## src/rtl/seq_scan_ctrl.sv

```systemverilog
// Frame-level controller: accepts a word, shifts it MSB-first through a serial pattern
// detector, counts matches and returns the count. Define SEQ_OVERLAP_EN for overlapping detection.
module seq_scan_ctrl #(
  parameter int unsigned     WORD_W  = 16,
  parameter int unsigned     PAT_W   = 4,
  parameter logic [PAT_W-1:0] PATTERN = 4'b1011,
  parameter int unsigned     CNT_W   = 5
) (
  input  logic              clk,
  input  logic              rst_n,
  input  logic              in_valid,
  output logic              in_ready,
  input  logic [WORD_W-1:0] in_data,
  input  logic              abort,
  output logic              out_valid,
  input  logic              out_ready,
  output logic [CNT_W-1:0]  out_count,
  output logic              match,
  output logic              busy
);

  localparam int unsigned FillW = $clog2(PAT_W + 1);
  localparam int unsigned BitW  = (WORD_W > 1) ? $clog2(WORD_W) : 1;
  localparam logic [FillW-1:0] FillFull = FillW'(PAT_W);
  localparam logic [BitW-1:0]  LastBit  = BitW'(WORD_W - 1);

  typedef enum logic [1:0] {StIdle, StShift, StDone} state_e;

  state_e             state_q;
  logic [WORD_W-1:0]  shreg_q;
  logic [PAT_W-1:0]   win_q;
  logic [FillW-1:0]   fill_q;
  logic [BitW-1:0]    bitcnt_q;
  logic [CNT_W-1:0]   cnt_q;
  logic               match_q;
  logic               out_valid_q;
  logic               busy_q;
  logic               in_ready_q;

  logic               shift_bit;
  logic [PAT_W-1:0]   win_nxt;
  logic [FillW-1:0]   fill_nxt;
  logic [FillW-1:0]   fill_after_hit;
  logic [CNT_W-1:0]   cnt_inc;
  logic               hit;
  logic               last_bit;

  always_comb begin
    shift_bit = shreg_q[WORD_W-1];
    win_nxt   = {win_q[PAT_W-2:0], shift_bit};
    fill_nxt  = (fill_q == FillFull) ? fill_q : fill_q + FillW'(1);
    hit       = (fill_nxt == FillFull) && (win_nxt == PATTERN);
    last_bit  = (bitcnt_q == LastBit);
    cnt_inc   = (cnt_q == {CNT_W{1'b1}}) ? cnt_q : cnt_q + CNT_W'(1);
`ifdef SEQ_OVERLAP_EN
    fill_after_hit = fill_nxt;
`else
    // Non-overlapping: the next match must be built entirely from fresh bits.
    fill_after_hit = '0;
`endif
  end

  always_ff @(posedge clk or negedge rst_n) begin
    if (!rst_n) begin
      state_q     <= StIdle;
      shreg_q     <= '0;
      win_q       <= '0;
      fill_q      <= '0;
      bitcnt_q    <= '0;
      cnt_q       <= '0;
      match_q     <= 1'b0;
      out_valid_q <= 1'b0;
      busy_q      <= 1'b0;
      in_ready_q  <= 1'b1;
    end else begin
      match_q <= 1'b0;
      case (state_q)
        StIdle: begin
          if (in_valid) begin
            shreg_q    <= in_data;
            win_q      <= '0;
            fill_q     <= '0;
            bitcnt_q   <= '0;
            cnt_q      <= '0;
            state_q    <= StShift;
            in_ready_q <= 1'b0;
            busy_q     <= 1'b1;
          end
        end
        StShift: begin
          if (abort) begin
            // Abort wins over the last bit; the partial count is dropped.
            state_q    <= StIdle;
            cnt_q      <= '0;
            busy_q     <= 1'b0;
            in_ready_q <= 1'b1;
          end else begin
            shreg_q  <= shreg_q << 1;
            win_q    <= win_nxt;
            bitcnt_q <= bitcnt_q + BitW'(1);
            if (hit) begin
              match_q <= 1'b1;
              cnt_q   <= cnt_inc;
              fill_q  <= fill_after_hit;
            end else begin
              fill_q <= fill_nxt;
            end
            if (last_bit) begin
              state_q     <= StDone;
              busy_q      <= 1'b0;
              out_valid_q <= 1'b1;
            end
          end
        end
        StDone: begin
          if (out_ready) begin
            state_q     <= StIdle;
            out_valid_q <= 1'b0;
            in_ready_q  <= 1'b1;
          end
        end
        default: begin
          state_q     <= StIdle;
          busy_q      <= 1'b0;
          out_valid_q <= 1'b0;
          in_ready_q  <= 1'b1;
        end
      endcase
    end
  end

  assign in_ready  = in_ready_q;
  assign out_valid = out_valid_q;
  assign out_count = cnt_q;
  assign match     = match_q;
  assign busy      = busy_q;

endmodule

```

## config.mk

```make
export PLATFORM = asap7
export DESIGN_NAME = seq_scan_ctrl
export DESIGN_NICKNAME = d
export VERILOG_FILES = /design/src/rtl/seq_scan_ctrl.sv
export SDC_FILE = /design/constraint.sdc
export NUM_CORES = 1
export LEC_CHECK = 0
export BUFFER_PORTS_ARGS = -buffer_cell BUFx4_ASAP7_75t_R
export CAP_MARGIN = 20
export CORE_ASPECT_RATIO = 1.2
export CORE_MARGIN = 2
export CORE_UTILIZATION = 25
export CORNER = WC
export CTS_CLUSTER_DIAMETER = 50
export DETAILED_ROUTE_END_ITERATION = 7
export GPL_ROUTABILITY_DRIVEN = 0
export PLACE_DENSITY = 0.41
export REMOVE_ABC_BUFFERS = 1
export SLEW_MARGIN = 20
export SYNTH_ARGS = -nofsm -noshare
export SYNTH_HDL_FRONTEND = slang
export SYNTH_SLANG_ARGS = --single-unit
export TNS_END_PERCENT = 50
```

## constraint.sdc

```tcl
# times in ps, capacitances in fF
create_clock -name clk -period 490 [get_ports clk]
set_clock_uncertainty 10 [all_clocks]
set_input_delay 24.5 -clock clk [delete_from_list [all_inputs] [get_ports clk]]
set_output_delay 24.5 -clock clk [all_outputs]
set_load 1 [all_outputs]
```

After elaboration in Yosys (flattened, before gate mapping)
Index checks and enable logic that the tools add are counted.
{"block": "op_classes", "reduce_logical": 9, "bitwise": 2, "mux": 38, "n_eq_ne": 15, "add_sub_neg": 3}
{"cell": "2-to-1 mux 16 bit", "count": 2}
{"cell": "case mux 16 bit (2 select lines)", "count": 1}
{"cell": "2-to-1 mux 5 bit", "count": 4}
{"cell": "2-to-1 mux 3 bit", "count": 5}
{"cell": "2-to-1 mux 1 bit", "count": 12}
{"cell": "case mux 3 bit (2 select lines)", "count": 2}
{"cell": "AND reduction 3 bit", "count": 4}
{"cell": "inequality test 2 bit (second input constant)", "count": 5}
{"cell": "case mux 5 bit (2 select lines)", "count": 1}
{"cell": "inequality test 3 bit (second input constant)", "count": 3}
{"cell": "case mux 1 bit (3 select lines)", "count": 3}
{"cell": "equality test 4 bit (second input constant)", "count": 2}
{"cell": "2-to-1 mux 2 bit", "count": 4}
{"cell": "2-to-1 mux 4 bit", "count": 2}
{"cell": "case mux 4 bit (2 select lines)", "count": 1}
{"cell": "AND reduction 4 bit", "count": 2}
{"cell": "equality test 3 bit (second input constant)", "count": 2}
{"cell": "case mux 2 bit (3 select lines)", "count": 1}
{"cell": "adder 5 x 1 -> 5 bit (second input constant)", "count": 1}
{"cell": "equality test 5 bit (second input constant)", "count": 1}
{"cell": "adder 4 x 1 -> 4 bit (second input constant)", "count": 1}
{"cell": "adder 3 x 1 -> 3 bit (second input constant)", "count": 1}
{"cell": "equality test 2 x 1 -> 1 bit (second input constant)", "count": 1}
{"cell": "equality test 2 bit (second input constant)", "count": 1}
{"cell": "other kinds (4)", "count": 5}
{"block": "totals", "ff_bits": 37, "inputBits": 21, "elab_cells": 77}

Logic depth before layout (Yosys ltp)
Gate-level depths: netlist (run 1).
{"block": "logic_depth", "word_depth": 7, "depth_mapped": 8, "depth_no_buf": 5}

Least setup slack after synthesis (run 1)
Ideal clock, no wire load.
{"block": "synth_timing", "path_kind": "register -> register", "startpoint": "register state_q[0]", "endpoint": "register fill_q[2]", "slack_ps": 108.3, "arrival_ps": 338.7, "setup_time_ps": 33.0, "n_path_buf": 3, "stages_incl_launch_ff": 9, "cell_sequence": "DFFASRHQNx1 -> BUFx12f -> INVx5 -> AND3x4 -> BUFx4f -> OA21x2 -> AO21x1 -> AO32x1 -> BUFx3"}
{"block": "synth_between", "elab_chain_cells": 3}
{"element": "start, declared", "line": "29", "source": "state_e state_q;"}
{"element": "start signal, assigned", "line": "65", "source": "state_q <= StIdle;"}
{"element": "start signal, assigned", "line": "85", "source": "state_q <= StShift;"}
{"element": "start signal, assigned", "line": "93", "source": "state_q <= StIdle;"}
{"element": "equality test 2 x 1 -> 1 bit or logical NOT 2 bit (tied branches)", "line": "77", "source": "case (state_q)"}
{"element": "inequality test 2 bit (no line) or nonzero test 2 bit (tied branches)"}
{"element": "AND reduction 3 bit (no line)"}
{"element": "end signal, assigned", "line": "104", "source": "fill_q <= fill_after_hit;"}
{"element": "end signal, assigned", "line": "106", "source": "fill_q <= fill_nxt;"}
{"element": "end, declared", "line": "32", "source": "logic [FillW-1:0] fill_q;"}
Parallel ways exist; a longest one is shown, timed or not.
A chain may end at the register's enable or synchronous reset.

Final worst setup path (run 1)
{"block": "layout_timing", "startpoint": "register state_q[1]", "endpoint": "register shreg_q[8]"}
{"block": "layout_between", "elab_chain_cells": 3}
{"element": "equality test 2 x 1 -> 1 bit or logical NOT 2 bit (tied branches)", "line": "77"}
{"element": "inequality test 2 bit (no line) or nonzero test 2 bit (tied branches)"}
{"element": "AND reduction 3 bit (no line)"}
{"element": "end signal, assigned", "line": "80", "source": "shreg_q <= in_data;"}
{"element": "end signal, assigned", "line": "98", "source": "shreg_q <= shreg_q << 1;"}
{"element": "end, declared", "line": "30", "source": "logic [WORD_W-1:0] shreg_q;"}
Parallel ways exist; a longest one is shown, timed or not.

==> results of run 1 <==
[critical path, delay by kind of cell, from the launching register on]
family | cells | cell delay [ps]
flops | 1 | 132
simple gates | 1 | 77
buf+inv | 1 | 90
compound gates | 2 | 98
[routing by layer]
layer | vias up | part of all wire
M4 | 21 | 0.058
M7 | - | 0
M1 | 809 | -
M3 | 77 | 0.49
M5 | 0 | 0.040
M6 | 0 | 0
M2 | 1155 | 0.41
[stage by stage]
stage          std cells  hold slack (ps)
5_1_grt              366             3.05
3_5_place_dp         333             53.1
3_3_place_gp         333             53.6
2_1_floorplan        215            -28.3
6_report             366             6.03
4_1_cts              365            0.780
[flip-flops by register name (all words and copies together), names as in the netlist]
register / flops
shreg_q: 16
fill_q: 3
match: 1
bitcnt_q: 4
out_count: 5
in_ready: 1
state_q: 2
out_valid: 1
win_q: 3
busy: 1
[cells by family (layout without fill, tap and decap cells)]
group,after synthesis,after routing,share of synthesized area
AOI/OAI and AO/OA,76,76,0.292
buffers and inverters,39,91,0.0905
DFF,37,37,0.486
other,1,37,0.00152
and+or+nand+nor,41,41,0.129
[what timing repair did]
item	in CTS	in global routing
setup endpoints to repair	0	0
hold endpoints to repair	58	1
hold buffers	24	1
[power by group]
part           switching, mW  leakage, nW  internal (mW)
combinational         0.0737          249         0.0678
clock                 0.0260         12.5         0.0171
sequential            0.0226         84.3          0.103
total                  0.122          346          0.188
[synthesized netlist by cell type, types with 5 or more instances]
cell type and count:
AND3x1 5, AOI21x1 16, OAI21x1 8, OR3x1 8, DFFASRHQNx1 37, BUFx2 7
AO21x1 15, AO32x1 7, OA21x2 7, INVx1 23, OA211x2 18, NAND2x1 19
[layout make-up]
type                            instances  area share
Inverter                               24      0.0297
Sequential cell                        37       0.375
Timing Repair Buffer                   59       0.140
Multi-Input combinational cell        117       0.325
Tie cell                               37      0.0433
Tap cell                               84      0.0655
Clock buffer                            5      0.0137
Clock inverter                          3     0.00702
[final timing paths]
path / startpoint / to / slack, ps / depth (start not counted)
min reg2reg: shreg_q[13] / shreg_q[13] / 71 / 1
min in group asynchronous: rst_n / in_ready / 16 / 5
min: out_ready / state_q[1] / 6 / 4
max in group asynchronous: rst_n / state_q[1] / 403 / 5
max reg2reg: state_q[1] / shreg_q[8] / 76 / 4
max: state_q[1] / shreg_q[8] / 76 / 4
==> metrics.md, run 1 <==
| Metric | Value |
|---|---|
| M2 wire length | `247 µm` |
| Syn Area/Cell | `0.149 µm²` |
| CP endpoint kind | `flip-flop` |
| Routing usage on M4 | `0.0147` |
| DRT iter0 DRCs | `84` |
| Post-DP HPWL | `422 µm` |
| Critical path's slowest cell | `DFFASRHQNx1` |
| Total Routed Length | `599 µm` |
| Main synth FF type | `DFFASRHQNx1` |
| Place WS | `74.5 ps` |
| CP startpoint kind | `flip-flop` |
| Fin. max-slew vios | `0` |
| Yosys top cell by area | `DFFASRHQNx1` |
| Die area | `218 µm²` |
| Final hold vios | `0` |
| Syn Inst Count | `194` |
| #FFs+latches synth | `37` |
| Register area | `14.0 µm²` |
| Final instance area | `37.4 µm²` |
| Vias in the first global route | `1962` |
| RSZ-0062 raised after global routing | `no` |
| Overall Power | `310 µW` |
| CTS tree | `done` |
| Type of the worst setup path | `reg -> reg` |
| Yosys top cell area share | `0.486` |
| Wire per inst | `1.64 µm` |
| Layout area overhead | `29.6%` |
| CP Data Arrival Time | `481 ps` |
| Clock Latency Late Sink | `83 ps` |
| Vias post-DR | `2062` |
| Slew headroom | `0.576` |
| Routing usage on M3 | `0.0690` |
| Asr flop ratio synth | `1.00` |
| Cell area after synthesis | `28.8 µm²` |
| Worst path cell trace | `AND3x4 > AOI21x1 > BUFx2 > AOI21x1` |
| Grt ovf | `0` |
| Worst-Margin Slew | `136 ps` |
| Distinct cells, synth | `28` |
| Area post-placement | `34.7 µm²` |
| Clock root cell | `BUFx4` |
| DR WL M4 | `35 µm` |
| Outcome | `finished, final reports clean` |
| Die Span X | `13.8 µm` |
| Crit share post-route | `0.845` |
| CP required | `557 ps` |
| Synth area leaders | `DFFASRHQNx1 (49%), OA211x2 (7.3%), AOI21x1 (6.5%)` |
| Post-route setup TNS | `0 ps` |
| Critical Path Max Stage Delay | `132 ps` |
| Slack of the critical path | `75.8 ps` |
| PwrDens | `8300 mW/mm²` |
| Fin crit period | `414 ps` |
| Busiest metal layer after global routing | `M2` |
| Largest net degree at the start of global routing | `37` |
| Leak pwr | `346 nW` |
| Clock sinks | `37` |
| Final net count | `302` |
| I/O Buffers | `29` |
| Core ar. | `110 µm²` |
| Multi-input gate area | `12.2 µm²` |
| Post-synthesis sequential area ratio | `0.486` |
| Num ports | `30` |
| Worst vdd ir | `0.00264 V` |
| Layout cell share with drive strength beyond 1 | `0.348` |
| GR Util M2 | `0.0719` |
| FILL cells | `555` |
| ANT nets after route | `0` |
| Post-CTS Setup Bufs | `0` |
| Final Setup Violations | `0` |
| DR pass1 iterations | `2` |
| Post-layout util | `0.339` |
| First-pass GRT wire length | `978 µm` |
| Critical Path Most Common Cell | `AOI21x1` |
| Crit-path max FO | `12` |
| Max Freq | `2.41 GHz` |
| Ys Warns | `1` |
| MaxCap Viol Count | `0` |
| Die Span Y | `15.8 µm` |
| CTS Buffer Depth | `2` |
| H-tree depth | `2` |
| DRC | `0` |
| Row cnt | `42` |
| DR WL M3 | `291 µm` |
| Gr usage total | `0.0345` |
| Highest-count cells in the layout ignoring fill and taps | `DFFASRHQNx1 (37), TIEHIx1 (37), BUFx4 (34)` |
| Ant. Diodes | `0` |
| Starting density of the core | `0.262` |
| Total CTS buffers | `5` |
| CTS clk-pin slew, worst paths | `36 ps` |
| Hold Path Class | `in -> reg` |
| Vias/cell | `5.63` |
(Power assumes the default switching activity.)
==> run 2, diff against run 1 <==
- PLACE_DENSITY: 0.41 -> 0.42
- clock period: 490 -> 380 ps (I/O delays scaled with it)
==> run 2 against run 1 <==
Against the previous run:
- clock power rose by 37%
- routed wire length rose by 0.33%
- setup slack got worse by 69 ps
- worst hold slack got worse by 2.0 ps
- count of clock-buffer cells in the layout rose by 1
- critical endpoint is now shreg_q[6]
- highest routed layer unchanged
==> metrics.md, run 2 (synthesized netlist as in run 1, its figures left out) <==
| Metric | Value |
|---|---|
| Sw Share | `0.379 (was 0.394)` |
| First-pass GRT wire length | `969 µm (was 978 µm)` |
| Slack of the critical path | `6.58 ps (was 75.8 ps)` |
| Final Non-Filler Cells | `383 (was 366)` |
| Row cnt | `42 (unchanged)` |
| CTS clk-pin slew, worst paths | `37 ps (was 36 ps)` |
| MaxCap Viol Count | `0 (unchanged)` |
| Vias in the first global route | `2032 (was 1962)` |
| Clock Latency Late Sink | `81 ps (was 83 ps)` |
| DR pass1 iterations | `2 (unchanged)` |
| Reg2Reg Depth | `4 (unchanged)` |
| Post-route setup TNS | `0 ps (unchanged)` |
| Num ports | `30 (unchanged)` |
| Hold Path Class | `in -> async (was in -> reg)` |
| Total Routed Length | `601 µm (was 599 µm)` |
| Largest net degree at the start of global routing | `38 (was 37)` |
| Max Freq | `2.68 GHz (was 2.41 GHz)` |
| Vias post-DR | `2168 (was 2062)` |
| Clock root cell | `BUFx4 (unchanged)` |
| FILL cells | `542 (was 555)` |
| R2r setup slk | `7 ps (was 76 ps)` |
| Clock Power Share | `0.139 (about the same)` |
| Die Span X | `13.8 µm (unchanged)` |
| Core ar. | `110 µm² (unchanged)` |
| Leak pwr | `376 nW (was 346 nW)` |
| Number of cells after detailed placement | `351 (was 333)` |
| Total CTS buffers | `5 (unchanged)` |
| Die area | `218 µm² (unchanged)` |
| Internal power | `265 µW (was 188 µW)` |
| ANT nets after route | `0 (unchanged)` |
| Final net count | `319 (was 302)` |
| Max reg flops | `16 (unchanged)` |
| CP startpoint | `state_q[1] (unchanged)` |
| Final Setup Violations | `0 (unchanged)` |
| Reg2Reg Launch Point | `state_q[1] (unchanged)` |
| Type of the worst setup path | `reg -> reg (unchanged)` |
| CTS Buffer Depth | `2 (unchanged)` |
| Die Span Y | `15.8 µm (unchanged)` |
| Slew headroom | `0.706 (was 0.576)` |
| CTS tree | `done (unchanged)` |
| DRC | `0 (unchanged)` |
| CP Data Arrival Time | `416 ps (was 481 ps)` |
| RSZ-0062 raised after global routing | `yes (was no)` |
| I/O Buffers | `29 (unchanged)` |
| Starting density of the core | `0.262 (unchanged)` |
| Final hold vios | `0 (unchanged)` |
| Gr usage total | `0.0336 (was 0.0345)` |
| Sequential power share | `0.371 (was 0.404)` |
| Place WS | `-2.76 ps (was 74.5 ps)` |
| Commonest non-fill, non-tap cell in the layout | `BUFx2` |
| Fin. max-slew vios | `0 (unchanged)` |
| Highest-count cells in the layout ignoring fill and taps | `BUFx2 (39), DFFASRHQNx1 (37), TIEHIx1 (37) (was DFFASRHQNx1 (37), TIEHIx1 (37), BUFx4 (34))` |
| Outcome | `finished, final reports clean (unchanged)` |
| Largest Register | `shreg_q (unchanged)` |
| DRT iter0 DRCs | `60 (was 84)` |
| H-tree depth | `2 (unchanged)` |
| Crit-path max FO | `8 (was 12)` |
| Multi-input gate area | `12.2 µm² (about the same)` |
| Post-DP HPWL | `441 µm (was 422 µm)` |
| Combinational share of power | `0.491 (was 0.457)` |
| Worst vdd ir | `0.00330 V (was 0.00264 V)` |
| WHS | `4.03 ps (was 6.03 ps)` |
| Vias/cell | `5.66 (was 5.63)` |
| Register area | `14.0 µm² (unchanged)` |
| CP required | `423 ps (was 557 ps)` |
| Ant. Diodes | `0 (unchanged)` |
| Sw Pwr | `162 µW (was 122 µW)` |
| Fin crit period | `373 ps (was 414 ps)` |
| Overall Power | `427 µW (was 310 µW)` |
| Worst-Margin Slew | `94.0 ps (was 136 ps)` |
| R2R Path End | `shreg_q[6] (was shreg_q[8])` |
| Clock sinks | `37 (unchanged)` |
| Layout cell share with drive strength beyond 1 | `0.381 (was 0.348)` |
| Crit share post-route | `0.983 (was 0.845)` |
| CP endpoint kind | `flip-flop (unchanged)` |
| Grt ovf | `0 (unchanged)` |
| CP startpoint kind | `flip-flop (unchanged)` |
| Wire per inst | `1.57 µm (was 1.64 µm)` |
| Layout area overhead | `35.0% (was 29.6%)` |
| PwrDens | `11000 mW/mm² (was 8300 mW/mm²)` |
## run 2: repair_timing
| action | 4_1_cts | 5_1_grt |
|---|---|---|
| gates cloned | 0 | 1 |
| setup buffers | 0 | 0 |
| setup endpoints to repair | 14 | 18 |
| hold buffers | 23 | 0 |
| hold endpoints to repair | 57 | 0 |
| pin swaps | 1 | 0 |
## run 2: worst max path at each step
stage | end | slack, ps | cells after the start
CTS | shreg_q[10] | -3 | 4
global placement | shreg_q[10] | -4 | 4
floorplan | shreg_q[10] | -100 | 5
detailed placement | shreg_q[10] | -3 | 4
finish | shreg_q[6] | 7 | 4
global route | fill_q[2] | -4 | 6
## run 2: area by class of cell
cell class	count	area share
Tie cell	37	0.0416
Clock inverter	2	0.00412
Multi-Input combinational cell	118	0.314
Clock buffer	6	0.0176
Timing Repair Buffer	75	0.171
Sequential cell	37	0.360
Inverter	24	0.0285
Tap cell	84	0.0629
## run 2: power groups by stage
stage          Sequential [mW]  Clock [mW]  Combinational, mW
3_5_place_dp             0.160           0              0.204
6_report                 0.158      0.0591              0.209
3_3_place_gp             0.160           0              0.203
4_1_cts                  0.158      0.0608              0.208
5_1_grt                  0.161      0.0644              0.223
2_1_floorplan            0.162           0              0.145
## run 2: per-layer routing
layer  part of all wire  GRT usage  wire length, µm  vias to the layer above
M7                    0          0                0                        -
M6                    0          0                0                        0
M5                0.040     0.0124               24                        0
M4                0.058     0.0145               35                       17
M3                 0.49     0.0669              293                       80
M2                 0.41     0.0701              247                     1226
M1                    -          -                -                      845
## run 2: worst max-delay path, cell delays in order (launching register included)
cell	delay (ps)
DFFASRHQNx1	126
AND3x4	62
AO21x1	57
OA211x2	69
AOI21x1	19
## run 2: per-stage QoR
stage                      util  cell area (µm²)
after global routing      0.353             38.9
after CTS                 0.352             38.8
after global placement    0.328             36.2
after detailed placement  0.328             36.2
final                     0.353             38.9
after floorplan               -             28.9
==> run 3, diff against run 2 <==
- MAX_ROUTING_LAYER: unset -> M5
==> run 3 against run 2 <==
Against the previous run:
- critical path depth increased by 2
- sequential power barely moved
- register-to-register slack hardly changed
- sequential cell count is the same
- non-clock buffer count stayed put
- worst hold slack got worse by 3.2 ps
- clock power decreased by 4.6%
- first-iteration DRC count rose by 30%
- final area is 0.19% lower
- critical path type unchanged
- critical endpoint is now fill_q[2]
- largest power group unchanged
==> metrics.md, run 3 (synthesized netlist as in run 1, its figures left out) <==
| Metric | Value |
|---|---|
| Ant. Diodes | `0 (unchanged)` |
| Post-DP HPWL | `437 µm (was 441 µm)` |
| R2r setup slk | `6 ps (was 7 ps)` |
| Crit share post-route | `0.984 (was 0.983)` |
| Area post-placement | `36.2 µm² (unchanged)` |
| CP required | `424 ps (was 423 ps)` |
| Fin crit period | `374 ps (was 373 ps)` |
| Worst vdd ir | `0.00288 V (was 0.00330 V)` |
| Die Span X | `13.8 µm (unchanged)` |
| Total Routed Length | `600 µm (was 601 µm)` |
| Wire per inst | `1.57 µm (about the same)` |
| Clock sinks | `37 (unchanged)` |
| Layout area overhead | `34.8% (was 35.0%)` |
| Layout cell share with drive strength beyond 1 | `0.381 (unchanged)` |
| RSZ-0062 raised after global routing | `yes (unchanged)` |
| Vias/cell | `5.56 (was 5.66)` |
| Leak pwr | `374 nW (was 376 nW)` |
| Clock root cell | `BUFx4 (unchanged)` |
| WHS | `0.798 ps (was 4.03 ps)` |
| Register area | `14.0 µm² (unchanged)` |
| Grt ovf | `0 (unchanged)` |
| Largest net degree at the start of global routing | `38 (unchanged)` |
| Total CTS buffers | `5 (unchanged)` |
| CTS clk-pin slew, worst paths | `38 ps (was 37 ps)` |
| Vias in the first global route | `2084 (was 2032)` |
| Starting density of the core | `0.262 (unchanged)` |
| Final instance area | `38.9 µm² (about the same)` |
| First-pass GRT wire length | `999 µm (was 969 µm)` |
| DRC | `0 (unchanged)` |
| PwrDens | `10900 mW/mm² (was 11000 mW/mm²)` |
| Core ar. | `110 µm² (unchanged)` |
| Largest Register | `shreg_q (unchanged)` |
| Fin. max-slew vios | `0 (unchanged)` |
| Final Setup Violations | `0 (unchanged)` |
| FILL cells | `573 (was 542)` |
| CP Data Arrival Time | `418 ps (was 416 ps)` |
| Crit-path max FO | `9 (was 8)` |
| Overall Power | `423 µW (was 427 µW)` |
| MaxCap Viol Count | `0 (unchanged)` |
| Final hold vios | `0 (unchanged)` |
| Max reg flops | `16 (unchanged)` |
| CTS tree | `done (unchanged)` |
| Hold Path Class | `in -> async (unchanged)` |
| Gr usage total | `0.0453 (was 0.0336)` |
| Row cnt | `42 (unchanged)` |
| CP startpoint kind | `flip-flop (unchanged)` |
| Vias post-DR | `2129 (was 2168)` |
| Num ports | `30 (unchanged)` |
| Die area | `218 µm² (unchanged)` |
| DR pass1 iterations | `3 (was 2)` |
| CTS Buffer Depth | `2 (unchanged)` |
| Commonest non-fill, non-tap cell in the layout | `BUFx2 (unchanged)` |
| H-tree depth | `2 (unchanged)` |
| Final net count | `319 (unchanged)` |
| Slew headroom | `0.699 (was 0.706)` |
| Highest-count cells in the layout ignoring fill and taps | `BUFx2 (39), DFFASRHQNx1 (37), TIEHIx1 (37) (unchanged)` |
| Clock Latency Late Sink | `82 ps (was 81 ps)` |
| Multi-input gate area | `12.2 µm² (unchanged)` |
| Die Span Y | `15.8 µm (unchanged)` |
| Max Freq | `2.67 GHz (was 2.68 GHz)` |
| CP endpoint kind | `flip-flop (unchanged)` |
| Post-CTS Setup Bufs | `0 (unchanged)` |
| Outcome | `finished, final reports clean (unchanged)` |
| ANT nets after route | `0 (unchanged)` |
| DRT iter0 DRCs | `78 (was 60)` |
| Type of the worst setup path | `reg -> reg (unchanged)` |
| I/O Buffers | `29 (unchanged)` |
| Worst-Margin Slew | `96.2 ps (was 94.0 ps)` |
## run 3: cell count changes in the layout (fill, tap and decap cells not counted), sizes merged
cell / before / now
BUF: 81 / 80
INV: 26 / 27
## run 3: per-stage QoR
step / worst slack, ps / TNS, ps / instances / utilization
after CTS: 3.92 / 0 / 383 / 0.352
after detailed placement: -2.58 / -9.66 / 351 / 0.328
after global routing: -4.45 / -24.7 / 383 / 0.353
after global placement: -3.52 / -20.4 / 351 / 0.328
final: 6.15 / 0 / 383 / 0.353
after floorplan: -100 / -2408 / 215 / -
## run 3: layout make-up
type                            count  share of cell area
Tie cell                           37              0.0416
Tap cell                           84              0.0630
Clock inverter                      3             0.00675
Inverter                           24              0.0285
Multi-Input combinational cell    118               0.315
Timing Repair Buffer               75               0.171
Sequential cell                    37               0.361
Clock buffer                        5              0.0131
## run 3: power by group
group	internal, mW	total [mW]	switching (mW)
logic	0.105	0.209	0.104
registers	0.132	0.158	0.0254
clock network	0.0220	0.0564	0.0344
total	0.259	0.423	0.163
## run 3: final timing paths
| kind | start | to | depth (start not counted) |
|---|---|---|---|
| setup / recovery | state_q[0] | fill_q[2] | 6 |
| hold reg to reg | shreg_q[14] | shreg_q[14] | 1 |
| max in group asynchronous | rst_n | in_ready | 4 |
| setup reg to reg | state_q[0] | fill_q[2] | 6 |
| min in group clk | in_valid | out_count[3] | 4 |
| hold / removal | rst_n | out_count[2] | 4 |
## run 3: critical path, cell delays in order, from the launching register on
cell	delay, ps
DFFASRHQNx1	123
INVx5	23
AND3x4	48
BUFx3	44
OA21x2	37
AO21x1	26
AO32x1	35
## run 3: repair_timing
action | in CTS | in global routing
setup endpoints to repair | 13 | 11
endpoints found under the hold margin | 57 | 0
hold buffers | 23 | 0
pin swaps | 1 | 0
cloned | 1 | 0
## run 3: layer usage
layer / track usage / routed length, µm / vias up
M7: - / 0 / -
M6: - / 0 / 0
M5: 0.0109 / 22 / 0
M4: 0.0115 / 29 / 16
M3: 0.0710 / 294 / 71
M2: 0.0755 / 254 / 1197
M1: - / - / 845
